Note: the PDK is modified. The flow below ran on ASAP7 with modified .lib files, in which the cells' delays, pin capacitances and power were randomly rescaled. The results are therefore not those of the original ASAP7. The other PDK files (.lef, .gds, wire RC) are unchanged.

File: config.mk
export PLATFORM = asap7
export DESIGN_NAME = mips_multicycle_ctrl_flat
export DESIGN_NICKNAME = d
export VERILOG_FILES = /design/src/rtl/mips_pkg.sv /design/src/rtl/mips_multicycle_ctrl_if.sv /design/src/rtl/mips_ctrl_out_dec.sv /design/src/rtl/mips_multicycle_ctrl.sv /design/src/flat_wrapper.sv
export SDC_FILE = /design/constraint.sdc
export NUM_CORES = 1
export LEC_CHECK = 0
export BC_NLDM_LIB_FILES = /design/modified/asap7sc7p5t_AO_RVT_FF_nldm_211120.lib /design/modified/asap7sc7p5t_INVBUF_RVT_FF_nldm_220122.lib /design/modified/asap7sc7p5t_OA_RVT_FF_nldm_211120.lib /design/modified/asap7sc7p5t_SIMPLE_RVT_FF_nldm_211120.lib /design/modified/asap7sc7p5t_SEQ_RVT_FF_nldm_220123.lib
export BUFFER_PORTS_ARGS = -buffer_cell BUFx2_ASAP7_75t_R
export CAP_MARGIN = 20
export CORE_ASPECT_RATIO = 0.5
export CORE_MARGIN = 1
export CORE_UTILIZATION = 30
export CORNER = BC
export DETAILED_ROUTE_END_ITERATION = 8
export PLACE_DENSITY = 0.61
export SETUP_SLACK_MARGIN = 10.0
export SLEW_MARGIN = 20
export SYNTH_ARGS = -nofsm -noshare
export SYNTH_HDL_FRONTEND = slang
export SYNTH_SLANG_ARGS = --single-unit
File: constraint.sdc
# times in ps, capacitances in fF
create_clock -name clk -period 545 [get_ports clk]
set_input_delay 0 -clock clk [delete_from_list [all_inputs] [get_ports clk]]
set_output_delay 0 -clock clk [all_outputs]
set_load 5 [all_outputs]
File: src/rtl/mips_pkg.sv
// Shared constants for the multicycle MIPS control path: opcodes, FSM state
// encodings, ALU/mux select codes and the control-word layout.
package mips_pkg;

    localparam logic [5:0] OP_RTYPE = 6'b000000;
    localparam logic [5:0] OP_LW    = 6'b100011;
    localparam logic [5:0] OP_SW    = 6'b101011;
    localparam logic [5:0] OP_BEQ   = 6'b000100;
    localparam logic [5:0] OP_BNE   = 6'b000101;
    localparam logic [5:0] OP_ADDI  = 6'b001000;
    localparam logic [5:0] OP_J     = 6'b000010;

    localparam logic [1:0] ALUOP_ADD   = 2'b00;
    localparam logic [1:0] ALUOP_SUB   = 2'b01;
    localparam logic [1:0] ALUOP_FUNCT = 2'b10;

    localparam logic [1:0] SRCB_REG     = 2'b00;
    localparam logic [1:0] SRCB_FOUR    = 2'b01;
    localparam logic [1:0] SRCB_IMM     = 2'b10;
    localparam logic [1:0] SRCB_IMM_SH2 = 2'b11;

    localparam logic [1:0] PCSRC_ALU    = 2'b00;
    localparam logic [1:0] PCSRC_ALUOUT = 2'b01;
    localparam logic [1:0] PCSRC_JUMP   = 2'b10;

    typedef enum logic [3:0] {
        S_IDLE    = 4'd0,
        S_FETCH   = 4'd1,
        S_DECODE  = 4'd2,
        S_MEMADR  = 4'd3,
        S_MEMRD   = 4'd4,
        S_MEMWB   = 4'd5,
        S_MEMWR   = 4'd6,
        S_RTYPEEX = 4'd7,
        S_RTYPEWB = 4'd8,
        S_BEQEX   = 4'd9,
        S_ADDIEX  = 4'd10,
        S_ADDIWB  = 4'd11,
        S_JEX     = 4'd12,
        S_BNEEX   = 4'd13
    } state_t;

    typedef struct packed {
        logic       ir_write;
        logic       mem_write;
        logic       reg_write;
        logic       iord;
        logic       mem_to_reg;
        logic       reg_dst;
        logic       alu_src_a;
        logic [1:0] alu_src_b;
        logic [1:0] alu_op;
        logic [1:0] pc_src;
        logic       pc_write;
        logic       branch;
        logic       branch_ne;
    } ctrl_t;

    // Last state of an instruction; leaving it retires that instruction.
    function automatic logic is_terminal(input state_t s);
        case (s)
            S_MEMWB, S_MEMWR, S_RTYPEWB, S_ADDIWB, S_BEQEX, S_JEX: is_terminal = 1'b1;
`ifdef MIPS_CTRL_BNE_EN
            S_BNEEX: is_terminal = 1'b1;
`endif
            default: is_terminal = 1'b0;
        endcase
    endfunction

endpackage

File: src/rtl/mips_multicycle_ctrl_if.sv
// Controller <-> datapath bundle: instruction fields and flags in, control
// strobes, mux selects and debug visibility out.
interface mips_multicycle_ctrl_if #(parameter int CNT_W = 32);
    logic [5:0]       opcode;
    logic             zero;
    logic             ir_write;
    logic             mem_write;
    logic             reg_write;
    logic             iord;
    logic             mem_to_reg;
    logic             reg_dst;
    logic             alu_src_a;
    logic [1:0]       alu_src_b;
    logic [1:0]       alu_op;
    logic [1:0]       pc_src;
    logic             pc_en;
    logic [3:0]       state_o;
    logic [CNT_W-1:0] retired;

    modport master (
        input  opcode, zero,
        output ir_write, mem_write, reg_write, iord, mem_to_reg, reg_dst,
               alu_src_a, alu_src_b, alu_op, pc_src, pc_en, state_o, retired
    );

    modport slave (
        output opcode, zero,
        input  ir_write, mem_write, reg_write, iord, mem_to_reg, reg_dst,
               alu_src_a, alu_src_b, alu_op, pc_src, pc_en, state_o, retired
    );
endinterface

File: src/rtl/mips_ctrl_out_dec.sv
// Moore output lookup: maps the current FSM state onto the full control word.
// Optional BNE support is controlled by the MIPS_CTRL_BNE_EN macro.
module mips_ctrl_out_dec
    import mips_pkg::*;
(
    input  state_t state,
    output ctrl_t  ctrl
);

    // Per-state control word; unlisted fields stay zero.
    always_comb begin
        ctrl = '0;
        case (state)
            S_FETCH: begin
                ctrl.ir_write  = 1'b1;
                ctrl.pc_write  = 1'b1;
                ctrl.alu_src_b = SRCB_FOUR;
            end
            S_DECODE: ctrl.alu_src_b = SRCB_IMM_SH2;
            S_MEMADR: begin
                ctrl.alu_src_a = 1'b1;
                ctrl.alu_src_b = SRCB_IMM;
            end
            S_MEMRD: ctrl.iord = 1'b1;
            S_MEMWB: begin
                ctrl.mem_to_reg = 1'b1;
                ctrl.reg_write  = 1'b1;
            end
            S_MEMWR: begin
                ctrl.iord      = 1'b1;
                ctrl.mem_write = 1'b1;
            end
            S_RTYPEEX: begin
                ctrl.alu_src_a = 1'b1;
                ctrl.alu_op    = ALUOP_FUNCT;
            end
            S_RTYPEWB: begin
                ctrl.reg_dst   = 1'b1;
                ctrl.reg_write = 1'b1;
            end
            S_BEQEX: begin
                ctrl.alu_src_a = 1'b1;
                ctrl.alu_op    = ALUOP_SUB;
                ctrl.pc_src    = PCSRC_ALUOUT;
                ctrl.branch    = 1'b1;
            end
            S_ADDIEX: begin
                ctrl.alu_src_a = 1'b1;
                ctrl.alu_src_b = SRCB_IMM;
            end
            S_ADDIWB: ctrl.reg_write = 1'b1;
            S_JEX: begin
                ctrl.pc_src   = PCSRC_JUMP;
                ctrl.pc_write = 1'b1;
            end
`ifdef MIPS_CTRL_BNE_EN
            S_BNEEX: begin
                ctrl.alu_src_a = 1'b1;
                ctrl.alu_op    = ALUOP_SUB;
                ctrl.pc_src    = PCSRC_ALUOUT;
                ctrl.branch_ne = 1'b1;
            end
`endif
            default: ctrl = '0;
        endcase
    end

endmodule

File: src/rtl/mips_multicycle_ctrl.sv
// Main control FSM of the multicycle MIPS datapath plus retired-instruction counter.
// Defining MIPS_CTRL_BNE_EN adds the BNE instruction path.
module mips_multicycle_ctrl
    import mips_pkg::*;
#(
    parameter int CNT_W = 32
) (
    input  logic                    clk,
    input  logic                    rst_n,
    mips_multicycle_ctrl_if.master  bus
);

    localparam logic [CNT_W-1:0] CNT_ONE = {{(CNT_W-1){1'b0}}, 1'b1};

    state_t           state_r;
    state_t           state_next_s;
    logic [CNT_W-1:0] retired_r;
    ctrl_t            ctrl_s;

    // State register.
    always_ff @(posedge clk or negedge rst_n) begin
        if (!rst_n) begin
            state_r <= S_IDLE;
        end else begin
            state_r <= state_next_s;
        end
    end

    // Next-state logic; anything unrecognised falls back to FETCH.
    always_comb begin
        state_next_s = S_FETCH;
        case (state_r)
            S_IDLE:   state_next_s = S_FETCH;
            S_FETCH:  state_next_s = S_DECODE;
            S_DECODE: begin
                case (bus.opcode)
                    OP_LW, OP_SW: state_next_s = S_MEMADR;
                    OP_RTYPE:     state_next_s = S_RTYPEEX;
                    OP_BEQ:       state_next_s = S_BEQEX;
                    OP_ADDI:      state_next_s = S_ADDIEX;
                    OP_J:         state_next_s = S_JEX;
`ifdef MIPS_CTRL_BNE_EN
                    OP_BNE:       state_next_s = S_BNEEX;
`endif
                    default:      state_next_s = S_FETCH;
                endcase
            end
            S_MEMADR: begin
                if (bus.opcode == OP_LW) begin
                    state_next_s = S_MEMRD;
                end else begin
                    state_next_s = S_MEMWR;
                end
            end
            S_MEMRD:   state_next_s = S_MEMWB;
            S_RTYPEEX: state_next_s = S_RTYPEWB;
            S_ADDIEX:  state_next_s = S_ADDIWB;
            default:   state_next_s = S_FETCH;
        endcase
    end

    // Retired counter: bumps only when a completed instruction hands back to FETCH.
    always_ff @(posedge clk or negedge rst_n) begin
        if (!rst_n) begin
            retired_r <= '0;
        end else if (is_terminal(state_r) && (state_next_s == S_FETCH)) begin
            retired_r <= retired_r + CNT_ONE;
        end else begin
            retired_r <= retired_r;
        end
    end

    mips_ctrl_out_dec u_out_dec (
        .state (state_r),
        .ctrl  (ctrl_s)
    );

    // branch_ne is forced low by the decoder when BNE support is compiled out.
    assign bus.pc_en      = ctrl_s.pc_write | (ctrl_s.branch & bus.zero)
                          | (ctrl_s.branch_ne & ~bus.zero);
    assign bus.ir_write   = ctrl_s.ir_write;
    assign bus.mem_write  = ctrl_s.mem_write;
    assign bus.reg_write  = ctrl_s.reg_write;
    assign bus.iord       = ctrl_s.iord;
    assign bus.mem_to_reg = ctrl_s.mem_to_reg;
    assign bus.reg_dst    = ctrl_s.reg_dst;
    assign bus.alu_src_a  = ctrl_s.alu_src_a;
    assign bus.alu_src_b  = ctrl_s.alu_src_b;
    assign bus.alu_op     = ctrl_s.alu_op;
    assign bus.pc_src     = ctrl_s.pc_src;
    assign bus.state_o    = state_r;
    assign bus.retired    = retired_r;

endmodule

File: src/flat_wrapper.sv
// flat-port wrapper written by rule: the top's interface ports become plain ports
module mips_multicycle_ctrl_flat import mips_pkg::*;
#(
    parameter int CNT_W = 32
)
  (clk, rst_n, bus_opcode, bus_zero, bus_ir_write, bus_mem_write, bus_reg_write, bus_iord, bus_mem_to_reg, bus_reg_dst, bus_alu_src_a, bus_alu_src_b, bus_alu_op, bus_pc_src, bus_pc_en, bus_state_o, bus_retired);
  mips_multicycle_ctrl_if #(.CNT_W(CNT_W)) bus_i ();
  input  logic clk;
  input  logic rst_n;
  input wire logic [$bits(bus_i.opcode)-1:0] bus_opcode;
  input wire logic [$bits(bus_i.zero)-1:0] bus_zero;
  output wire logic [$bits(bus_i.ir_write)-1:0] bus_ir_write;
  output wire logic [$bits(bus_i.mem_write)-1:0] bus_mem_write;
  output wire logic [$bits(bus_i.reg_write)-1:0] bus_reg_write;
  output wire logic [$bits(bus_i.iord)-1:0] bus_iord;
  output wire logic [$bits(bus_i.mem_to_reg)-1:0] bus_mem_to_reg;
  output wire logic [$bits(bus_i.reg_dst)-1:0] bus_reg_dst;
  output wire logic [$bits(bus_i.alu_src_a)-1:0] bus_alu_src_a;
  output wire logic [$bits(bus_i.alu_src_b)-1:0] bus_alu_src_b;
  output wire logic [$bits(bus_i.alu_op)-1:0] bus_alu_op;
  output wire logic [$bits(bus_i.pc_src)-1:0] bus_pc_src;
  output wire logic [$bits(bus_i.pc_en)-1:0] bus_pc_en;
  output wire logic [$bits(bus_i.state_o)-1:0] bus_state_o;
  output wire logic [$bits(bus_i.retired)-1:0] bus_retired;
  assign bus_i.opcode = bus_opcode;
  assign bus_i.zero = bus_zero;
  assign bus_ir_write = bus_i.ir_write;
  assign bus_mem_write = bus_i.mem_write;
  assign bus_reg_write = bus_i.reg_write;
  assign bus_iord = bus_i.iord;
  assign bus_mem_to_reg = bus_i.mem_to_reg;
  assign bus_reg_dst = bus_i.reg_dst;
  assign bus_alu_src_a = bus_i.alu_src_a;
  assign bus_alu_src_b = bus_i.alu_src_b;
  assign bus_alu_op = bus_i.alu_op;
  assign bus_pc_src = bus_i.pc_src;
  assign bus_pc_en = bus_i.pc_en;
  assign bus_state_o = bus_i.state_o;
  assign bus_retired = bus_i.retired;
  mips_multicycle_ctrl #(.CNT_W(CNT_W)) u_core (.clk(clk), .rst_n(rst_n), .bus(bus_i));
endmodule
File: asap7_excerpts/config.mk
# Excerpt of asap7/config.mk
# A value set with ?= is a default, which the design's own settings replace.
export DONT_USE_CELLS          = *x1p*_ASAP7* *xp*_ASAP7*
export DONT_USE_CELLS          += SDF* ICG*
export MIN_ROUTING_LAYER       ?= M2
export MIN_CLK_ROUTING_LAYER   ?= M4
export MAX_ROUTING_LAYER       ?= M7
File: asap7_excerpts/tech.lef
# Excerpt of asap7/lef/asap7_tech_1x_201209.lef
LAYER M1
  TYPE ROUTING ;
  DIRECTION VERTICAL ;
  PITCH 0.036 ;
  WIDTH 0.018 ;
END M1
LAYER M2
  TYPE ROUTING ;
  DIRECTION HORIZONTAL ;
  WIDTH 0.018 ;
  PITCH 0.045 0.036 ;
END M2
LAYER M3
  TYPE ROUTING ;
  DIRECTION VERTICAL ;
  PITCH 0.036 ;
  WIDTH 0.018 ;
END M3
LAYER M4
  TYPE ROUTING ;
  DIRECTION HORIZONTAL ;
  PITCH 0.048 ;
  WIDTH 0.024 ;
END M4
LAYER M5
  TYPE ROUTING ;
  DIRECTION VERTICAL ;
  PITCH 0.048 ;
  WIDTH 0.024 ;
END M5
LAYER M6
  TYPE ROUTING ;
  DIRECTION HORIZONTAL ;
  PITCH 0.064 ;
  WIDTH 0.032 ;
END M6
LAYER M7
  TYPE ROUTING ;
  DIRECTION VERTICAL ;
  PITCH 0.064 ;
  WIDTH 0.032 ;
  TYPE ROUTING ;
  DIRECTION VERTICAL ;
END M7
# Excerpt of asap7/lef/asap7sc7p5t_28_R_1x_220121a.lef
SITE asap7sc7p5t
  CLASS CORE ;
  SIZE 0.054 BY 0.270 ;
END asap7sc7p5t
File: asap7_excerpts/setRC.tcl
# Excerpt of asap7/setRC.tcl
# kohm/um and fF/um, for estimates until the routed wires are extracted.
set_layer_rc -layer M2 -resistance 4.62311E-02 -capacitance 1.84542E-01
set_layer_rc -layer M3 -resistance 3.63251E-02 -capacitance 1.53955E-01
set_layer_rc -layer M4 -resistance 2.03083E-02 -capacitance 1.89434E-01
set_layer_rc -layer M5 -resistance 1.93005E-02 -capacitance 1.71593E-01
set_layer_rc -layer M6 -resistance 1.18619E-02 -capacitance 1.76146E-01
set_layer_rc -layer M7 -resistance 1.25311E-02 -capacitance 1.47030E-01
set_wire_rc -signal -resistance 3.23151E-02 -capacitance 1.73323E-01
set_wire_rc -clock -resistance 5.13971E-02 -capacitance 1.44549E-01
File: asap7_excerpts/modified/cells.lib
/* modified .lib: these are not the original PDK's values */
/* An excerpt, not the whole library; the values are the modified ones that the flow read. It holds,
   for a selection of cell families, the type with the most total area after synthesis of run 1. It
   also covers part of the worst setup path after layout of run 1. Delay tables are given for some
   arcs of that path, cut to the rows and columns near its slews and loads. Of an arc's conditions,
   only those that set its delay on the path are kept. The other tables are samples, cut to their
   first index points. All files have the units and conditions of the first. Other cells, attributes
   and tables are omitted. */
/* /design/modified/asap7sc7p5t_AO_RVT_FF_nldm_211120.lib (modified) */
library (asap7sc7p5t_AO_RVT_FF_nldm_211120) {
  delay_model : table_lookup;
  capacitive_load_unit (1,ff);
  leakage_power_unit : "1pW";
  time_unit : "1ps";
  voltage_unit : "1V";
  nom_voltage : 0.77;
  lu_table_template (delay_template_7x7_x1) {
    variable_1 : input_net_transition;
    variable_2 : total_output_net_capacitance;
  }
  cell (AO21x1_ASAP7_75t_R) {
    area : 0.08748;
    leakage_power () {
      value : 31.1657;
    }
    pin (Y) {
      direction : output;
      function : "(A1 * A2) + (B)";
    }
    pin (A1) {
      direction : input;
      capacitance : 0.533207;
      rise_capacitance : 0.533207;
      fall_capacitance : 0.525973;
    }
    pin (A2) {
      direction : input;
      capacitance : 0.545389;
      rise_capacitance : 0.545389;
      fall_capacitance : 0.545241;
    }
    pin (B) {
      direction : input;
      capacitance : 0.545638;
      rise_capacitance : 0.539063;
      fall_capacitance : 0.545638;
    }
  }
  cell (AO32x1_ASAP7_75t_R) {
    area : 0.11664;
    pin (Y) {
      direction : output;
      function : "(A1 * A2 * A3) + (B1 * B2)";
      timing () {
        related_pin : "A3";
        timing_sense : positive_unate;
        timing_type : combinational;
        when : "(A1 * A2 * B1 * !B2)";
        cell_fall (delay_template_7x7_x1) {
          index_1 ("10, 20");
          index_2 ("5.76, 11.52, 23.04");
          values ( \
            "23.9359, 32.7824, 50.1593", \
            "25.5057, 34.34, 51.7163" \
          );
        }
      }
    }
    pin (A1) {
      direction : input;
      capacitance : 0.478102;
      rise_capacitance : 0.473888;
      fall_capacitance : 0.478102;
    }
    pin (A2) {
      direction : input;
      capacitance : 0.403974;
      rise_capacitance : 0.403974;
      fall_capacitance : 0.401094;
    }
    pin (A3) {
      direction : input;
      capacitance : 0.445005;
      rise_capacitance : 0.445005;
      fall_capacitance : 0.441896;
    }
    pin (B1) {
      direction : input;
      capacitance : 0.417882;
      rise_capacitance : 0.417237;
      fall_capacitance : 0.417882;
    }
    pin (B2) {
      direction : input;
      capacitance : 0.381057;
      rise_capacitance : 0.381057;
      fall_capacitance : 0.376641;
    }
  }
}
/* /design/modified/asap7sc7p5t_INVBUF_RVT_FF_nldm_220122.lib (modified) */
library (asap7sc7p5t_INVBUF_RVT_FF_nldm_211120) {
  lu_table_template (delay_template_7x7_x1) {
    variable_1 : input_net_transition;
    variable_2 : total_output_net_capacitance;
  }
  cell (BUFx2_ASAP7_75t_R) {
    area : 0.0729;
    leakage_power () {
      value : 58.2757;
    }
    pin (Y) {
      direction : output;
      function : "A";
      timing () {
        related_pin : "A";
        timing_sense : positive_unate;
        timing_type : combinational;
        cell_rise (delay_template_7x7_x1) {
          index_1 ("5, 10, 20");
          index_2 ("1.44, 2.88");
          values ( \
            "13.7313, 16.206", \
            "15.3813, 17.8496", \
            "18.3052, 20.7582" \
          );
        }
      }
    }
    pin (A) {
      direction : input;
      capacitance : 0.571272;
      rise_capacitance : 0.571272;
      fall_capacitance : 0.570939;
    }
  }
  cell (INVx1_ASAP7_75t_R) {
    area : 0.04374;
    leakage_power () {
      value : 15.0035;
    }
    pin (Y) {
      direction : output;
      function : "!A";
    }
    pin (A) {
      direction : input;
      capacitance : 0.711065;
      rise_capacitance : 0.711025;
      fall_capacitance : 0.711065;
    }
  }
  cell (INVx2_ASAP7_75t_R) {
    area : 0.05832;
    pin (Y) {
      direction : output;
      function : "!A";
      timing () {
        related_pin : "A";
        timing_sense : negative_unate;
        timing_type : combinational;
        cell_fall (delay_template_7x7_x1) {
          index_1 ("40, 80");
          index_2 ("5.76, 11.52, 23.04");
          values ( \
            "13.0472, 19.159, 29.0058", \
            "16.7485, 25.1028, 37.5122" \
          );
        }
      }
    }
    pin (A) {
      direction : input;
      capacitance : 1.37327;
      rise_capacitance : 1.37227;
      fall_capacitance : 1.37327;
    }
  }
}
/* /design/modified/asap7sc7p5t_OA_RVT_FF_nldm_211120.lib (modified) */
library (asap7sc7p5t_OA_RVT_FF_nldm_211120) {
  lu_table_template (delay_template_7x7_x1) {
    variable_1 : input_net_transition;
    variable_2 : total_output_net_capacitance;
  }
  cell (OAI21x1_ASAP7_75t_R) {
    area : 0.11664;
    leakage_power () {
      value : 40.2928;
    }
    pin (Y) {
      direction : output;
      function : "(!A1 * !A2) + (!B)";
      timing () {
        related_pin : "A1";
        timing_sense : negative_unate;
        timing_type : combinational;
        cell_rise (delay_template_7x7_x1) {
          index_1 ("5, 10");
          index_2 ("0.72, 1.44");
          values ( \
            "4.95567, 6.20103", \
            "5.93419, 7.16001" \
          );
        }
      }
    }
    pin (A1) {
      direction : input;
      capacitance : 1.17725;
      rise_capacitance : 1.17725;
      fall_capacitance : 1.16367;
    }
    pin (A2) {
      direction : input;
      capacitance : 1.02497;
      rise_capacitance : 1.02373;
      fall_capacitance : 1.02497;
    }
    pin (B) {
      direction : input;
      capacitance : 1.30995;
      rise_capacitance : 1.30936;
      fall_capacitance : 1.30995;
    }
  }
}
/* /design/modified/asap7sc7p5t_SIMPLE_RVT_FF_nldm_211120.lib (modified) */
library (asap7sc7p5t_SIMPLE_RVT_FF_nldm_250407) {
  lu_table_template (delay_template_7x7) {
    variable_1 : input_net_transition;
    variable_2 : total_output_net_capacitance;
  }
  power_lut_template (power_template_7x7) {
    variable_1 : input_transition_time;
    variable_2 : total_output_net_capacitance;
  }
  cell (AND3x1_ASAP7_75t_R) {
    area : 0.08748;
    cell_leakage_power : 49.0065;
    leakage_power () {
      value : 49.0065;
    }
    pin (Y) {
      direction : output;
      function : "(A * B * C)";
      timing () {
        related_pin : "A";
        timing_sense : positive_unate;
        timing_type : combinational;
        cell_rise (delay_template_7x7) {
          index_1 ("5, 10, 20");
          index_2 ("0.72, 1.44, 2.88");
          values ( \
            "11.0637, 12.8619, 15.9323", \
            "11.9458, 13.7339, 16.7996", \
            "13.6942, 15.4917, 18.567" \
          );
        }
      }
    }
    pin (A) {
      direction : input;
      capacitance : 0.529191;
      rise_capacitance : 0.528462;
      fall_capacitance : 0.529191;
    }
    pin (B) {
      direction : input;
      capacitance : 0.496082;
      rise_capacitance : 0.496082;
      fall_capacitance : 0.487034;
    }
    pin (C) {
      direction : input;
      capacitance : 0.522788;
      rise_capacitance : 0.522788;
      fall_capacitance : 0.513117;
    }
  }
  cell (NAND2x1_ASAP7_75t_R) {
    area : 0.08748;
    cell_leakage_power : 55.4973;
    leakage_power () {
      value : 55.4973;
    }
    pin (Y) {
      direction : output;
      function : "(!A) + (!B)";
      timing () {
        related_pin : "A";
        timing_sense : negative_unate;
        timing_type : combinational;
        cell_rise (delay_template_7x7) {
          index_1 ("5, 10, 20");
          index_2 ("0.72, 1.44, 2.88");
          values ( \
            "7.83249, 9.85477, 13.7858", \
            "9.48792, 11.5223, 15.4801", \
            "12.4172, 14.8378, 18.9516" \
          );
        }
      }
    }
    pin (A) {
      direction : input;
      capacitance : 0.873974;
      rise_capacitance : 0.873974;
      fall_capacitance : 0.846701;
    }
    pin (B) {
      direction : input;
      capacitance : 0.875246;
      rise_capacitance : 0.873941;
      fall_capacitance : 0.875246;
    }
  }
  cell (NOR2x1_ASAP7_75t_R) {
    area : 0.08748;
    cell_leakage_power : 27.5237;
    leakage_power () {
      value : 27.5237;
    }
    pin (Y) {
      direction : output;
      function : "(!A * !B)";
      timing () {
        related_pin : "A";
        timing_sense : negative_unate;
        timing_type : combinational;
        cell_rise (delay_template_7x7) {
          index_1 ("5, 10, 20");
          index_2 ("0.72, 1.44");
          values ( \
            "7.61952, 9.74092", \
            "8.98815, 11.1773", \
            "10.7514, 13.3614" \
          );
        }
      }
    }
    pin (A) {
      direction : input;
      capacitance : 0.81708;
      rise_capacitance : 0.789563;
      fall_capacitance : 0.81708;
    }
    pin (B) {
      direction : input;
      capacitance : 0.828143;
      rise_capacitance : 0.828143;
      fall_capacitance : 0.826673;
    }
  }
  cell (OR3x1_ASAP7_75t_R) {
    area : 0.08748;
    cell_leakage_power : 34.2191;
    leakage_power () {
      value : 34.2191;
    }
    pin (Y) {
      direction : output;
      function : "(A) + (B) + (C)";
      timing () {
        related_pin : "A";
        timing_sense : positive_unate;
        timing_type : combinational;
        cell_fall (delay_template_7x7) {
          index_1 ("20, 40");
          index_2 ("2.88, 5.76, 11.52");
          values ( \
            "30.0472, 37.7363, 51.9606", \
            "34.8837, 42.7286, 57.0321" \
          );
        }
      }
      internal_power () {
        related_pin : "C";
        rise_power (power_template_7x7) {
          index_1 ("5, 10");
          index_2 ("0.72, 1.44, 2.88");
          values ( \
            "0.396078, 0.409039, 0.419678", \
            "0.386217, 0.396524, 0.408732" \
          );
        }
      }
    }
    pin (A) {
      direction : input;
      capacitance : 0.555641;
      rise_capacitance : 0.555641;
      fall_capacitance : 0.554597;
    }
    pin (B) {
      direction : input;
      capacitance : 0.521209;
      rise_capacitance : 0.511241;
      fall_capacitance : 0.521209;
    }
    pin (C) {
      direction : input;
      capacitance : 0.549328;
      rise_capacitance : 0.538189;
      fall_capacitance : 0.549328;
    }
  }
  cell (TIEHIx1_ASAP7_75t_R) {
    area : 0.04374;
    cell_leakage_power : 0.484314;
    leakage_power () {
      value : 0.484314;
    }
    pin (H) {
      direction : output;
      function : "1";
    }
  }
  cell (XNOR2x1_ASAP7_75t_R) {
    area : 0.17496;
    pin (Y) {
      direction : output;
      function : "(A * B) + (!A * !B)";
      timing () {
        related_pin : "B";
        timing_sense : non_unate;
        timing_type : combinational;
        cell_rise (delay_template_7x7) {
          index_1 ("10, 20, 40");
          index_2 ("0.72, 1.44");
          values ( \
            "8.43657, 10.3072", \
            "10.1682, 12.3519", \
            "12.7527, 15.3684" \
          );
        }
      }
    }
    pin (A) {
      direction : input;
      capacitance : 1.17685;
      rise_capacitance : 1.14561;
      fall_capacitance : 1.17685;
    }
    pin (B) {
      direction : input;
      capacitance : 1.18947;
      rise_capacitance : 1.17946;
      fall_capacitance : 1.18947;
    }
  }
  cell (XNOR2x2_ASAP7_75t_R) {
    area : 0.16038;
    cell_leakage_power : 67.9206;
    leakage_power () {
      value : 67.9206;
    }
    pin (Y) {
      direction : output;
      function : "(A * B) + (!A * !B)";
      internal_power () {
        related_pin : "B";
        rise_power (power_template_7x7) {
          index_1 ("5, 10");
          index_2 ("1.44, 2.88");
          values ( \
            "1.55032, 1.57479", \
            "1.53551, 1.55852" \
          );
        }
      }
    }
    pin (A) {
      direction : input;
      capacitance : 0.757568;
      rise_capacitance : 0.753081;
      fall_capacitance : 0.757568;
    }
    pin (B) {
      direction : input;
      capacitance : 0.710038;
      rise_capacitance : 0.710038;
      fall_capacitance : 0.642752;
    }
  }
}
/* /design/modified/asap7sc7p5t_SEQ_RVT_FF_nldm_220123.lib (modified) */
library (asap7sc7p5t_SEQ_RVT_FF_nldm_220123) {
  lu_table_template (delay_template_7x7) {
    variable_1 : input_net_transition;
    variable_2 : total_output_net_capacitance;
  }
  power_lut_template (passive_power_template_7x1) {
    variable_1 : input_transition_time;
  }
  cell (DFFASRHQNx1_ASAP7_75t_R) {
    area : 0.37908;
    leakage_power () {
      value : 106.776;
    }
    pin (QN) {
      direction : output;
      function : "IQN";
      timing () {
        related_pin : "CLK";
        timing_sense : non_unate;
        timing_type : rising_edge;
        cell_rise (delay_template_7x7) {
          index_1 ("5, 10, 20");
          index_2 ("5.76, 11.52");
          values ( \
            "43.6671, 56.5082", \
            "44.8573, 57.7273", \
            "46.9717, 59.8368" \
          );
        }
      }
    }
    pin (CLK) {
      direction : input;
      capacitance : 0.523278;
      rise_capacitance : 0.523278;
      fall_capacitance : 0.523076;
      internal_power () {
        when : "(!D * !RESETN * !SETN * !QN)";
        rise_power (passive_power_template_7x1) {
          index_1 ("5, 10");
          values ( \
            "0.498405, 0.491193" \
          );
        }
      }
    }
    pin (D) {
      direction : input;
      capacitance : 0.648366;
      rise_capacitance : 0.648366;
      fall_capacitance : 0.645331;
    }
    pin (RESETN) {
      direction : input;
      capacitance : 0.835025;
      rise_capacitance : 0.835025;
      fall_capacitance : 0.832315;
    }
    pin (SETN) {
      direction : input;
      capacitance : 1.21104;
      rise_capacitance : 1.20859;
      fall_capacitance : 1.21104;
    }
    ff (IQN,IQNN) {
      clear : "!SETN";
      clocked_on : "CLK";
      next_state : "!D";
      preset : "!RESETN";
    }
  }
}
# results with the modified .lib
# [After elaboration in Yosys (flattened, before gate mapping)]
# Index checks and enable logic that the tools add are counted.
[classes] add_sub_neg=1 n_eq_ne=18 mux=16 bitwise=2 reduce_logical=9
[op_table] op="adder 32 x 1 -> 32 bit (second input constant)" count=1
[op_table] op="one-hot mux 4 bit (6 select lines)" count=1
[op_table] op="== test 4 bit (second input constant)" count=5
[op_table] op="one-hot mux 4 bit (5 select lines)" count=1
[op_table] op="== test 4 x 3 -> 1 bit (second input constant)" count=4
[op_table] op="== test 6 bit (second input constant)" count=2
[op_table] op="two-way mux 1 bit" count=10
[op_table] op="== test 4 x 1 -> 1 bit (second input constant)" count=2
[op_table] op="== test 4 x 2 -> 1 bit (second input constant)" count=2
[op_table] op="one-hot mux 2 bit (2 select lines)" count=2
[op_table] op="OR reduction 2 bit" count=4
[op_table] op="== test 6 x 2 -> 1 bit (second input constant)" count=1
[op_table] op="== test 6 x 3 -> 1 bit (second input constant)" count=1
[op_table] op="== test 6 x 4 -> 1 bit (second input constant)" count=1
[op_table] op="logical NOT 6 bit" count=1
[op_table] op="one-hot mux 2 bit (3 select lines)" count=1
[op_table] op="OR reduction 6 bit" count=1
[op_table] op="OR reduction 4 bit" count=1
[op_table] op="OR reduction 3 bit" count=1
[op_table] op="two-way mux 2 bit" count=1
[op_table] op="bitwise AND 1 bit" count=1
[op_table] op="logical AND 1 bit" count=1
[op_table] op="bitwise OR 1 bit" count=1
[totals] register_bits=36 output_inout_bits=50 elab_cells=48

# [Depth between registers and ports, before layout]
# Gate-level depths: netlist of run 1.
[depth] depth_word=6 ltp_mapped=9

# [By module]
# From an unflattened synthesis of run 1, not the netlist that was laid out.
[unflattened] hier_cells=237 hier_area_um2=32.951
[modules_own_cells] module="mips_multicycle_ctrl" instances=1 cells_per_inst=205 area_each_um2=29.962 seq_area_each_um2=13.647
[modules_own_cells] module="mips_ctrl_out_dec" instances=1 cells_per_inst=32 area_each_um2=2.989 seq_area_each_um2=0.000

# [Worst setup path after synthesis of run 1]
# Ideal clock, no wire load.
[synth_path] kind="reg2reg" from="reg u_core.state_r[3], in the netlist u_core.bus.state_o[3]" to="reg u_core.retired_r[21], in the netlist u_core.bus.retired[21]" setup_ps=12.0 t_arrival_ps=194.7 path_slack_ps=338.3 stages_incl_launch_ff=10 path_buffers=3 cell_sequence="DFFASRHQNx1 -> INVx2 -> BUFx6f -> OR3x1 -> AO32x1 -> BUFx6f -> OR3x1 -> BUFx6f -> OR5x1 -> XNOR2x1"
[synth_between] elab_chain_cells=4 word_cells_on_any_way=17
[synth_lines] element="start, declared" line_no="mips_multicycle_ctrl.sv:15" rtl="state_t state_r;"
[synth_lines] element="start signal, assigned" line_no="mips_multicycle_ctrl.sv:25" rtl="state_r <= state_next_s;"
[synth_lines] element="== test 4 bit, or another cell as far along" line_no="mips_multicycle_ctrl.sv:32" rtl="case (state_r)"
[synth_lines] element="one-hot mux 4 bit (6 select lines) / OR reduction 6 bit (equally long branches)" line_no="mips_multicycle_ctrl.sv:32, mips_pkg.sv:61"
[synth_lines] element="== test 4 x 1 -> 1 bit / two-way mux 1 bit (equally long branches)" line_no="mips_multicycle_ctrl.sv:66, mips_pkg.sv:61"
[synth_lines] element="logical AND 1 bit *" line_no="mips_multicycle_ctrl.sv:66" rtl="end else if (is_terminal(state_r) && (state_next_s == S_FETCH)) begin"
[synth_lines] element="end signal, assigned" line_no="mips_multicycle_ctrl.sv:67" rtl="retired_r <= retired_r + CNT_ONE;"
[synth_lines] element="end signal, assigned" line_no="mips_multicycle_ctrl.sv:69" rtl="retired_r <= retired_r;"
[synth_lines] element="end, declared" line_no="mips_multicycle_ctrl.sv:17" rtl="logic [CNT_W-1:0] retired_r;"
# Mark *: on every way between the ends. The rest lies on a longest branch, timed or not.
# A chain may end at the register's enable or synchronous reset.

# [Worst setup path in the final report of run 1]
# Same ends and word-level chain as after synthesis.

# [Cells and area after synthesis of run 1, for the excerpt's cell types]
[synth_cell_usage] cell="DFFASRHQNx1" count=36 area_um2=13.647
[synth_cell_usage] cell="XNOR2x2" count=26 area_um2=4.170
[synth_cell_usage] cell="OR3x1" count=23 area_um2=2.012
[synth_cell_usage] cell="INVx1" count=38 area_um2=1.662
[synth_cell_usage] cell="XNOR2x1" count=7 area_um2=1.225
[synth_cell_usage] cell="AND3x1" count=12 area_um2=1.050
[synth_cell_usage] cell="BUFx2" count=10 area_um2=0.729
[synth_cell_usage] cell="AO21x1" count=8 area_um2=0.700
[synth_cell_usage] cell="NOR2x1" count=8 area_um2=0.700
[synth_cell_usage] cell="AO32x1" count=5 area_um2=0.583
[synth_cell_usage] cell="NAND2x1" count=3 area_um2=0.262
[synth_cell_usage] cell="OAI21x1" count=2 area_um2=0.233
[synth_cell_usage] cell="INVx2" count=2 area_um2=0.117
[synth_cell_usage] cell="TIEHIx1" count=1 area_um2=0.044
[synth_cell_usage] cell="other types (8)" count=39 area_um2=4.082
[synth_cell_usage] cell="all cells" count=220 area_um2=31.216

# [Cell delays on the worst setup path of the routed design of run 1]
# Loads are pin plus wire capacitance. Wire resistance can move a delay away from a plain table lookup.
[layout_launch] kind="reg2reg" launch_clk_at_ps=43.7
[layout_arcs] cell="DFFASRHQNx1" pins="CLK->QN" edge_in_out="rise->rise" wire_delay_in_ps=0.0 in_slew_ps=17.2 fanout=13 load_fF=8.74 arc_delay_ps=52.6 out_arrival_ps=96.3
[layout_arcs] cell="INVx2" pins="A->Y" edge_in_out="rise->fall" wire_delay_in_ps=1.0 in_slew_ps=49.3 fanout=11 load_fF=7.27 arc_delay_ps=15.3 out_arrival_ps=112.6
[layout_arcs] cell="OR3x1" pins="B->Y" edge_in_out="fall->fall" wire_delay_in_ps=0.9 in_slew_ps=21.3 fanout=2 load_fF=2.02 arc_delay_ps=28.0 out_arrival_ps=141.4
[layout_arcs] cell="AO32x1" pins="A3->Y" edge_in_out="fall->fall" wire_delay_in_ps=0.2 in_slew_ps=16.6 fanout=9 load_fF=6.93 arc_delay_ps=26.0 out_arrival_ps=167.6
[layout_arcs] cell="OR3x1" pins="A->Y" edge_in_out="fall->fall" wire_delay_in_ps=1.7 in_slew_ps=27.0 fanout=11 load_fF=8.14 arc_delay_ps=44.5 out_arrival_ps=213.7
[layout_arcs] cell="OR5x1" pins="E->Y" edge_in_out="fall->fall" wire_delay_in_ps=2.0 in_slew_ps=49.4 fanout=1 load_fF=1.23 arc_delay_ps=40.7 out_arrival_ps=256.4
[layout_arcs] cell="XNOR2x1" pins="B->Y" edge_in_out="fall->rise" wire_delay_in_ps=0.1 in_slew_ps=15.0 fanout=1 load_fF=0.74 arc_delay_ps=9.3 out_arrival_ps=265.8
[layout_path_end] t_arrival_ps=265.9 t_required_ps=578.7 path_slack_ps=312.8

# results with the modified .lib
==> summary by stage, run 1 <==
Power
VDD sags by at most 0.00239 V. The overall power consumption is 0.440 mW. The cell area power density is 11200 mW/mm^2. In this run the static leakage power is 10.9 nW.

STA
Setup repair after global routing left no endpoint under its margin. The share of the clock period used by the worst path is 42.6%. The transition at the pin with the smallest max-transition slack is 137 ps. The maximum operating frequency is 4310 MHz. The final setup TNS is 0 ps. The worst path needs 232 ps of the cycle, external delays included.

The number of failing hold endpoints at the final stage is 0. Across the routed clock network, the largest skew measured is 2.42 ps. The final-layout worst hold slack is 9.07 ps. The count of final setup violators is 0. The tightest slew margin relative to the limit is 57.3%.

The final max-slew violation count is 0.

Die
In this run the horizontal extent of the chip is 16.4 um. The die covers 151 um^2. The core area is 101 um^2.

The starting density of the core is 31.0%. The vertical extent of the die is 9.21 um. The number of placement rows is 26. The count of pins on the block boundary is 59.

Routing
For this block, the routed nets add up to 626 um of wire. The antenna violation net count after detailed routing is 0. The wire length on M4 is 54 um. The DRC marker count from the first detailed-route iteration is 111.

The M3 wirelength from detailed routing is 312 um. After detailed routing, the number of vias per cell comes to 6.20. The number of iterations in the first detailed-routing pass is 2.

The total vias in the final route is 2339. After detailed routing, the number of remaining DRC violations is 0. Dividing the detail-routed wire length by the instance count gives 1.66 um.

The detailed router put a total of 220 um of wire on M2.

Worst setup path
The startpoint identified for the worst register-to-register timing path is u_core.bus.state_o[3]$_DFF_PN0_. The critical path capture point type is a register. The data arrival time of the critical path is 266 ps. Data on the critical path is required at its endpoint by 579 ps.

The critical path startpoint category is a register. The setup check on the worst reg-to-reg path leaves a slack of 313 ps. The number of cells on the worst reg-to-reg path is 6. The critical path class is register to register. The endpoint of the lowest-slack register-to-register path is u_core.bus.retired[21]$_DFFE_PN0P_.

In this run the worst path has a maximum fanout of 13.

Min path
The cell depth of the worst min-delay path is 5. The worst hold path belongs to the class input port to register. The startpoint identified for the worst hold timing path is bus_opcode[0]. The worst hold path terminates at u_core.bus.state_o[0]$_DFF_PN0_.

GRT
For this run the aggregate overflow at the end of global routing stands at 0. The total global routing track utilization is 5.23%. The first-pass GRT wire length is 1.04 mm. Entering global routing, the biggest net connects 37 pins. The via count of the first global-routing pass is 2261.

Synth
Ranked by total cell area, the synthesized netlist is headed by DFFASRHQNx1, XNOR2x2, OR3x1, OR4x1, INVx1. Of all cell types, the one taking the most synthesized area is DFFASRHQNx1. The cell area after synthesis is 31.2 um^2. The area share of the largest cell type after synthesis is 43.7%. After synthesis, the netlist uses 22 different library cells. The share of flip-flops with an asynchronous set or reset after synthesis is 100%. The total number of yosys warnings is 1. The instance count of the mapped netlist is 220. For this run, the leading register cell type out of synthesis is DFFASRHQNx1. In this run, synthesis produced a sequential element count of 36.

Averaged over all synthesized cells, the footprint is 0.142 um^2. The share of the yosys chip area belonging to registers is 43.7%.

Clock tree
After clock tree synthesis, the clock-pin slew on the worst setup and hold paths is 17 ps. In this run, post-CTS repair resized a total of 0 instances. The number of clock buffers inserted by TritonCTS is 5. The tree is rooted in a BUFx4. The clock tree from TritonCTS is built. The clock latency on the worst-skew pair is 44 ps. No sink is reached through more buffers than the 2 on the longest clock path. In this run the post-CTS setup repair buffer count came out at 0.

CTS saw 36 sinks. The number of buffers added to fix hold violations after cts is 17. In this run the number of H-tree levels came out at 2.

Finish
The library cell used most frequently in the layout, excluding fill and tap cells, is BUFx2. Across the whole layout, storage elements account for 13.6 um^2. Compared with the post-synthesis result, the final layout area differs by 26.0%. The fraction of layout cells with a size suffix above 1 is 37.5%. The number of nets at the end of the flow is 333. The number of fill cells in the layout is 501. The number of diodes is 0. The multi-input logic area is 14.6 um^2. Leaving out fill and tap cells, the most frequent cells in the layout are BUFx2, INVx1, DFFASRHQNx1, TIEHIx1, XNOR2x2.

Place
The congestion estimate from routability-driven global placement came to 0.539. The count of buffers added on input and output ports is 58. The half-perimeter wire length after placement is 475 um.

Status
The flow ran to the end, and the final reports show no timing, DRC or antenna violations.

Run
The number of max-capacitance violations reported is 0.
[how the worst max path moves through the flow]
stage                                     from                                  to  slack (ps)  cells after the start
2_1_floorplan  u_core.bus.state_o[3]$_DFF_PN0_  u_core.bus.retired[21]$_DFFE_PN0P_         338                      9
3_3_place_gp   u_core.bus.state_o[3]$_DFF_PN0_  u_core.bus.retired[21]$_DFFE_PN0P_         322                      6
3_5_place_dp   u_core.bus.state_o[3]$_DFF_PN0_  u_core.bus.retired[21]$_DFFE_PN0P_         319                      6
4_1_cts        u_core.bus.state_o[3]$_DFF_PN0_  u_core.bus.retired[21]$_DFFE_PN0P_         316                      6
5_1_grt        u_core.bus.state_o[3]$_DFF_PN0_  u_core.bus.retired[21]$_DFFE_PN0P_         306                      6
6_report       u_core.bus.state_o[3]$_DFF_PN0_  u_core.bus.retired[21]$_DFFE_PN0P_         313                      6
[metrics by stage]
step                setup slack (ps)  instances  area, um^2  util, %
global route                     306        377        39.3     39.0
CTS                              316        377        39.3     39.0
detailed placement               319        352        37.3     37.0
floorplan                        338        255        32.7        -
finish                           313        377        39.3     39.0
global placement                 322        352        37.3     37.0
[layout make-up]
class	count	share of cell area [%]
multi-input combinational	130	37.1
sequential	36	34.7
timing repair buffer	75	13.9
inverter	40	4.52
tie	36	4.00
tap	52	3.85
clock buffer	8	1.96
[kinds of logic (layout without fill, tap and decap cells)]
| logic type | after synthesis | in the layout | share of synthesized area, % |
|---|---|---|---|
| other | 1 | 36 | 0.140 |
| AND/OR/NAND/NOR | 79 | 79 | 23.5 |
| XOR/XNOR | 33 | 33 | 17.3 |
| AO/OA/AOI/OAI | 18 | 18 | 5.89 |
| flip-flops | 36 | 36 | 43.7 |
| buffers and inverters | 53 | 123 | 9.43 |
[flip-flops by register name (all words and copies together) (netlist names)]
register,flops
u_core.bus.retired,32
u_core.bus.state_o,4
[layer usage]
layer | vias up | part of all wire (%) | global-route usage [%]
M1 | 885 | - | -
M2 | 1246 | 35 | 11.1
M3 | 158 | 50 | 10.4
M4 | 50 | 8.6 | 1.50
M5 | 0 | 6.2 | 2.53
M6 | 0 | 0 | 0
M7 | - | 0 | 0
[cells in the mapped netlist (5+ instances only)]
library cell	count
INVx1	38
DFFASRHQNx1	36
XNOR2x2	26
OR3x1	23
OR4x1	19
AND3x1	12
BUFx2	10
AO21x1	8
NOR2x1	8
XNOR2x1	7
AND2x2	5
AO32x1	5
OR5x1	5
[worst max-delay path, stage by stage, from the launching register on]
cell and delay, ps:
DFFASRHQNx1 53, INVx2 15, OR3x1 28, AO32x1 26
OR3x1 44, OR5x1 41, XNOR2x1 9
[power breakdown]
part           internal (mW)  switching (mW)  leakage (nW)
Sequential             0.123          0.0212          2.08
Clock                 0.0478          0.0329         0.372
Combinational          0.117          0.0982          8.47
Note: power is estimated with default switching activity, not from simulation.
==> run 2, diff against run 1 <==
- clock period: 545 -> 220 ps (I/O delays scaled with it)
# results with the modified .lib
==> run 2 against run 1 <==
  * Register-to-register slack lost 300 ps
  * Flip-flop and latch count stayed put
  * Clock skew up 0.63 ps
  * Via count is 2.9% higher
  * Largest cell class unchanged
  * Highest routed layer unchanged
==> summary by stage, run 2 (same netlist as run 1, synthesis figures left out) <==
Routing
The number of iterations in the first detailed-routing pass is 3 (+1). The routed wire length is 657 um (+5.0%). The routed length per instance is 1.71 um (+2.8%). The M3 wirelength from detailed routing is 330 um (+5.8%). The wire length on M4 was 48 um (-11%). The DRC marker count from the first detailed-route iteration was 41 (-63%). The routed length on M2 came to 237 um (+7.7%). The routed via count divided by cell count came to 6.25 (+0.81%). The number of design rule violations left after detail routing is 0 (unchanged). The antenna violation net count after detailed routing came to 0 (unchanged). The total vias in the final route is 2408 (+2.9%).

Finish
The library cells used most frequently in the layout, excluding fill and tap cells, are BUFx2, INVx1, DFFASRHQNx1, TIEHIx1, XNOR2x2. The number of diodes is 0 (unchanged). The final non-filler cell total is 385 (+2.1%). The number of flip-flops under the largest register name is 32 (unchanged). Leaving out fill and tap cells, the most frequent cell in the layout is BUFx2. The layout overhead on the synthesized area is 28.2%. The fraction of layout cells with a size suffix above 1 is 39.6% (+2.1 points).

The multi-input logic area is 14.6 um^2 (+0.20%). The number of fill cells in the layout was 506 (+1.0%). The number of nets at the end of the flow is 341 (+2.4%). The area taken by flip-flops and latches is 13.6 um^2 (unchanged).

Worst setup path
STA classifies the critical path startpoint as a register. The required arrival time at the worst endpoint is 255 ps (-324 ps). The signal on the critical path passes through OR5x1, OR3x1, OR4x2, OR4x1, XNOR2x2.

The number of cell instances on the worst register-to-register path is 5 (-1). Grouping stages by cell kind, the critical path spends the most delay in simple AND/OR/NAND/NOR gates. In this run the critical register-to-register path is captured at u_core.bus.retired[28]$_DFFE_PN0P_. The combined buffer and inverter count along the critical path is 0 (-1). The origin of the critical flop-to-flop path is u_core.bus.retired[18]$_DFFE_PN0P_. The data arrival time of the critical path came to 237 ps (-29 ps). The delay of the slowest critical-path stage is 42 ps (-10 ps).

The worst-path cell with the longest stage delay is OR5x1. The highest fanout seen on the critical path is 6 (-7). The flop-to-flop setup slack is 17 ps (-295 ps). The worst setup path is captured at a register. The critical path class is register to register.

STA
The post-route minimum period is 203 ps (-29.6 ps). The transition at the pin with the smallest max-transition slack is 107 ps (-30.1 ps). The number of failing hold endpoints at the final stage is 0 (unchanged). The final-layout worst hold slack was 3.65 ps (-5.42 ps). Setup repair after global routing left no endpoint under its margin.

The final setup TNS is 0 ps (unchanged). The count of final setup violators was 0 (unchanged). The tightest slew margin relative to the limit was 66.7% (+9.4 points). The maximum operating frequency was 4940 MHz (+15%). The share of the clock period used by the worst path is 92.1% (+49 points).

The worst-case clock skew is 3.05 ps (+0.627 ps). The final max-slew violation count is 0 (unchanged).

Clock tree
The number of H-tree branching levels is 2 (unchanged). The number of clock buffers inserted by TritonCTS came to 5 (unchanged). The clock tree root buffer cell is BUFx4. The clock sink total came to 36 (unchanged). The buffer levels on the longest clock path is 2 (unchanged). The post-CTS clock slew at the launch and capture registers of the worst setup and hold paths is 19 ps (+2 ps).

The clock latency on the worst-skew pair came to 45 ps (about the same). TritonCTS built the clock tree.

Power
The cell area power density was 28000 mW/mm^2 (+150%). The maximum ir drop on the vdd rail is 0.00626 V (+160%). The leakage power total is 11.5 nW (+5.2%).

Die
The vertical extent of the die was 9.21 um (unchanged). The number of placement rows came to 26 (unchanged). The die area came to 151 um^2 (unchanged).

The starting density of the core is 31.0% (unchanged). The horizontal die dimension is 16.4 um (unchanged). The count of pins on the block boundary was 59 (unchanged). The core area was 101 um^2 (unchanged).

Status
The run finished with clean final reports.

Place
The routability congestion estimate from global placement is 0.542 (+0.63%). The half-perimeter wire length after placement came to 491 um (+3.3%). The count of buffers from port buffering is 58 (unchanged). The cell total after placement was 359 (+2.0%).

GRT
The via count of the first global-routing pass came to 2265 (+0.18%). The final global-route overflow total was 0 (unchanged). The total global routing track utilization is 5.35% (+0.12 points). The maximum number of pins on one net before global-route repair is 30 (-19%). The first-pass GRT wire length came to 1.05 mm (+1.4%).

Min path
The path type of the worst min-delay path is input port to async pin.

Run
The number of max-capacitance violations reported was 0 (unchanged).
## run 2: tightest hold or removal path, stage by stage
cell and delay [ps]:
BUFx2 11, BUFx2 12, BUFx2 45
## run 2: repair_timing
item / in CTS / in global routing
setup endpoints to repair: 0 / 4
setup buffers: 0 / 1
endpoints found under the hold margin: 39 / 0
hold buffers: 17 / 0
resized for setup: 0 / 2
## run 2: worst max path at each step
stage                                                  start                                 end  slack (ps)  depth (start not counted)
after floorplan              u_core.bus.state_o[3]$_DFF_PN0_  u_core.bus.retired[21]$_DFFE_PN0P_          13                          9
after global placement    u_core.bus.retired[18]$_DFFE_PN0P_  u_core.bus.retired[29]$_DFFE_PN0P_          13                          6
after detailed placement  u_core.bus.retired[18]$_DFFE_PN0P_  u_core.bus.retired[29]$_DFFE_PN0P_          13                          6
after CTS                 u_core.bus.retired[18]$_DFFE_PN0P_  u_core.bus.retired[29]$_DFFE_PN0P_          11                          6
after global routing      u_core.bus.retired[18]$_DFFE_PN0P_  u_core.bus.retired[29]$_DFFE_PN0P_          12                          6
final                     u_core.bus.retired[18]$_DFFE_PN0P_  u_core.bus.retired[28]$_DFFE_PN0P_          17                          5
## run 2: per-stage QoR
step                area, um^2  util (%)  power (mW)  setup WS [ps]
detailed placement        37.9      37.6       0.912           13.1
CTS                       39.9      39.6        1.12           10.7
floorplan                 32.7         -       0.802           13.3
global placement          37.9      37.6       0.907           13.3
global route              40.0      39.7        1.15           12.1
finish                    40.0      39.7        1.12           17.4
## run 2: area by class of cell
cell class / count / area share (%)
multi-input cells: 130 / 36.5
flip-flops and latches: 36 / 34.1
repair buffers: 83 / 15.4
inverters: 40 / 4.45
tie cells: 36 / 3.94
well taps: 52 / 3.79
clock buffers: 6 / 1.46
clock inverters: 2 / 0.328
## run 2: report_power, final
group / internal [mW] / leakage, nW / switching, mW
registers: 0.305 / 2.08 / 0.0378
clock network: 0.0984 / 0.322 / 0.0850
logic: 0.328 / 9.08 / 0.265
## run 2: metal layers
layer  up-vias  part of all wire [%]  track usage [%]
M7           -                     0                0
M1         904                     -                -
M5           0                   6.1             2.58
M2        1319                    36             11.2
M3         138                    50             10.7
M6           0                     0                0
M4          47                   7.3             1.68
==> run 3, diff against run 2 <==
- clock period: 220 -> 225 ps (I/O delays scaled with it)
# results with the modified .lib
==> run 3 against run 2 <==
  * The run now ends with negative hold slack unresolved
  * Global-route usage barely moved
  * Combinational power decreased by 4.4%
  * Critical path depth up 1
  * Die area stayed put
  * Clock-buffer cell count is 1 lower
  * Worst hold slack got worse by 8.0 ps
  * Utilization shrank 0.46 points
  * Via count fell by 2.3%
  * Clock skew shrank 0.83 ps
  * Maximum frequency is 3.2% lower
  * Critical path type unchanged
  * Largest power group unchanged
==> summary by stage, run 3 (same netlist as run 1, synthesis figures left out) <==
GRT
The first-pass GRT wire length was 1.06 mm (+0.85%). The via count of the first global-routing pass was 2301 (+1.6%). The maximum number of pins on one net before global-route repair is 37 (+23%). The final global-route overflow total came to 0 (unchanged).

The total global routing track utilization came to 5.35% (about the same).

Status
The flow ran to the end, but the final reports show violations. The final reports fail on negative hold slack.

Worst setup path
The origin of the critical flop-to-flop path is u_core.bus.retired[15]$_DFFE_PN0P_. The highest fanout seen on the critical path is 4 (-2). The critical path endpoint is u_core.bus.retired[29]$_DFFE_PN0P_. The worst setup path is captured at a register.

The data arrival time of the critical path is 242 ps (+5 ps). Tracing the worst setup path back leads to its startpoint at u_core.bus.retired[15]$_DFFE_PN0P_. The flop-to-flop setup slack is 16 ps (-2 ps). The number of cell instances on the worst register-to-register path is 6 (+1). The required arrival time at the worst endpoint is 258 ps (+3 ps). The worst register-to-register path ends at u_core.bus.retired[29]$_DFFE_PN0P_. The critical path class is register to register. The critical path startpoint category is a register.

Clock tree
The clock latency on the worst-skew pair came to 43 ps (about the same). The clock sink total is 36 (unchanged). The tree is rooted in a BUFx4. The buffer levels on the longest clock path is 2 (unchanged).

The clock tree from TritonCTS is built. The number of H-tree branching levels was 2 (unchanged). The post-CTS clock slew at the launch and capture registers of the worst setup and hold paths is 16 ps (-2 ps).

The number of clock buffers inserted by TritonCTS was 5 (unchanged).

Power
The maximum ir drop on the vdd rail is 0.00585 V (-6.6%). The leakage power total is 11.3 nW (-1.9%). The overall power consumption is 1.06 mW (-5.1%). The cell area power density was 26900 mW/mm^2 (-4.0%).

STA
The maximum operating frequency is 4780 MHz (-3.2%). Setup repair after global routing left no endpoint under its margin. The tightest slew margin relative to the limit is 58.0% (-8.8 points).

The count of final setup violators is 0 (unchanged). The final-layout worst hold slack is -4.30 ps (-7.96 ps). The post-route minimum period is 209 ps (+6.72 ps). The share of the clock period used by the worst path is 93.0% (+0.94 points). The worst-case clock skew came to 2.22 ps (-0.826 ps). The final setup TNS came to 0 ps (unchanged). The transition at the pin with the smallest max-transition slack was 135 ps (+28.0 ps). The number of failing hold endpoints at the final stage is 4 (+4). The final max-slew violation count came to 0 (unchanged).

Routing
The total vias in the final route was 2353 (-2.3%). The routed via count divided by cell count was 6.21 (-0.74%). The routed length per instance is 1.72 um (+0.96%). The number of iterations in the first detailed-routing pass is 2 (-1). The routed wire length was 653 um (-0.61%). The number of design rule violations left after detail routing is 0 (unchanged). The antenna violation net count after detailed routing is 0 (unchanged). The DRC marker count from the first detailed-route iteration is 45 (+9.8%).

Die
The number of placement rows is 26 (unchanged). The count of pins on the block boundary came to 59 (unchanged). The core area came to 101 um^2 (unchanged).

The starting density of the core was 31.0% (unchanged). The die area is 151 um^2 (unchanged). The vertical extent of the die is 9.21 um (unchanged). The horizontal die dimension is 16.4 um (unchanged).

Place
The routability congestion estimate from global placement is 0.537 (-1.1%). The total cell area at the placement stage is 37.8 um^2 (-0.23%). The half-perimeter wire length after placement was 494 um (+0.61%).

The count of buffers from port buffering is 58 (unchanged).

Finish
The post-layout instance area is 39.5 um^2 (-1.2%). The number of fill cells in the layout came to 483 (-4.5%). The number of nets at the end of the flow is 338 (-0.88%). The number of diodes is 0 (unchanged). The most frequent standard cell in the layout excluding fill and tap cells is BUFx2. In the layout the commonest cells are BUFx2, INVx1, DFFASRHQNx1, TIEHIx1, XNOR2x2. The area growth from synthesis to layout is 26.7%.

The number of flip-flops under the largest register name is 32 (unchanged). The fraction of layout cells with a size suffix above 1 is 37.9% (-1.7 points).

Min path
The min-delay analysis places its worst path in the category input port to async pin.

Run
The number of max-capacitance violations reported came to 0 (unchanged).
## run 3: cell types whose count changed in the layout (fill, tap and decap cells not counted), sizes merged
cell  delta
BUF      -4
INV      -2
## run 3: layer usage
| layer | global-route usage (%) | wire, um |
|---|---|---|
| M2 | 11.2 | 225 |
| M3 | 10.8 | 340 |
| M4 | 1.60 | 49 |
| M5 | 2.47 | 37 |
| M6 | 0 | 0 |
| M7 | 0 | 0 |
## run 3: through the flow
step | util (%) | setup slack (ps) | std cells
finish | 39.2 | 15.7 | 379
global route | 39.2 | 10.5 | 379
CTS | 39.1 | 15.2 | 378
detailed placement | 37.5 | 17.3 | 358
global placement | 37.5 | 18.5 | 358
floorplan | - | 18.3 | 255
## run 3: final cells by class
class | instances | area, um^2 | share of cell area (%)
tap | 52 | 1.52 | 3.83
multi-input combinational | 130 | 14.6 | 36.9
clock buffer | 5 | 0.510 | 1.29
timing repair buffer | 80 | 5.93 | 15.0
tie | 36 | 1.57 | 3.98
inverter | 40 | 1.78 | 4.50
sequential | 36 | 13.6 | 34.5
## run 3: worst max-delay path, stage by stage (launching register included)
cell,delay (ps)
DFFASRHQNx1,38
OR5x1,40
OR3x1,26
OR3x1,23
OR5x1,33
OR4x1,28
XNOR2x1,9
## run 3: power by group
| part | internal [mW] | switching, mW |
|---|---|---|
| logic | 0.313 | 0.254 |
| registers | 0.299 | 0.0400 |
| clock network | 0.0824 | 0.0739 |
## run 3: worst min-delay path by stage
stage             startpoint                                 end  slack, ps
3_3_place_gp   bus_opcode[2]     u_core.bus.state_o[3]$_DFF_PN0_         23
5_1_grt                rst_n  u_core.bus.retired[28]$_DFFE_PN0P_          2
2_1_floorplan          rst_n   u_core.bus.retired[0]$_DFFE_PN0P_        -13
6_report               rst_n  u_core.bus.retired[28]$_DFFE_PN0P_         -4
3_5_place_dp   bus_opcode[2]     u_core.bus.state_o[3]$_DFF_PN0_         23
4_1_cts                rst_n  u_core.bus.retired[28]$_DFFE_PN0P_          1
## run 3: timing repair
action                                  in CTS  in global routing
hold endpoints to repair                    39                  0
setup buffers                                0                  1
gates resized for setup                      0                  0
hold buffers                                15                  0
endpoints found under the setup margin       0                  1
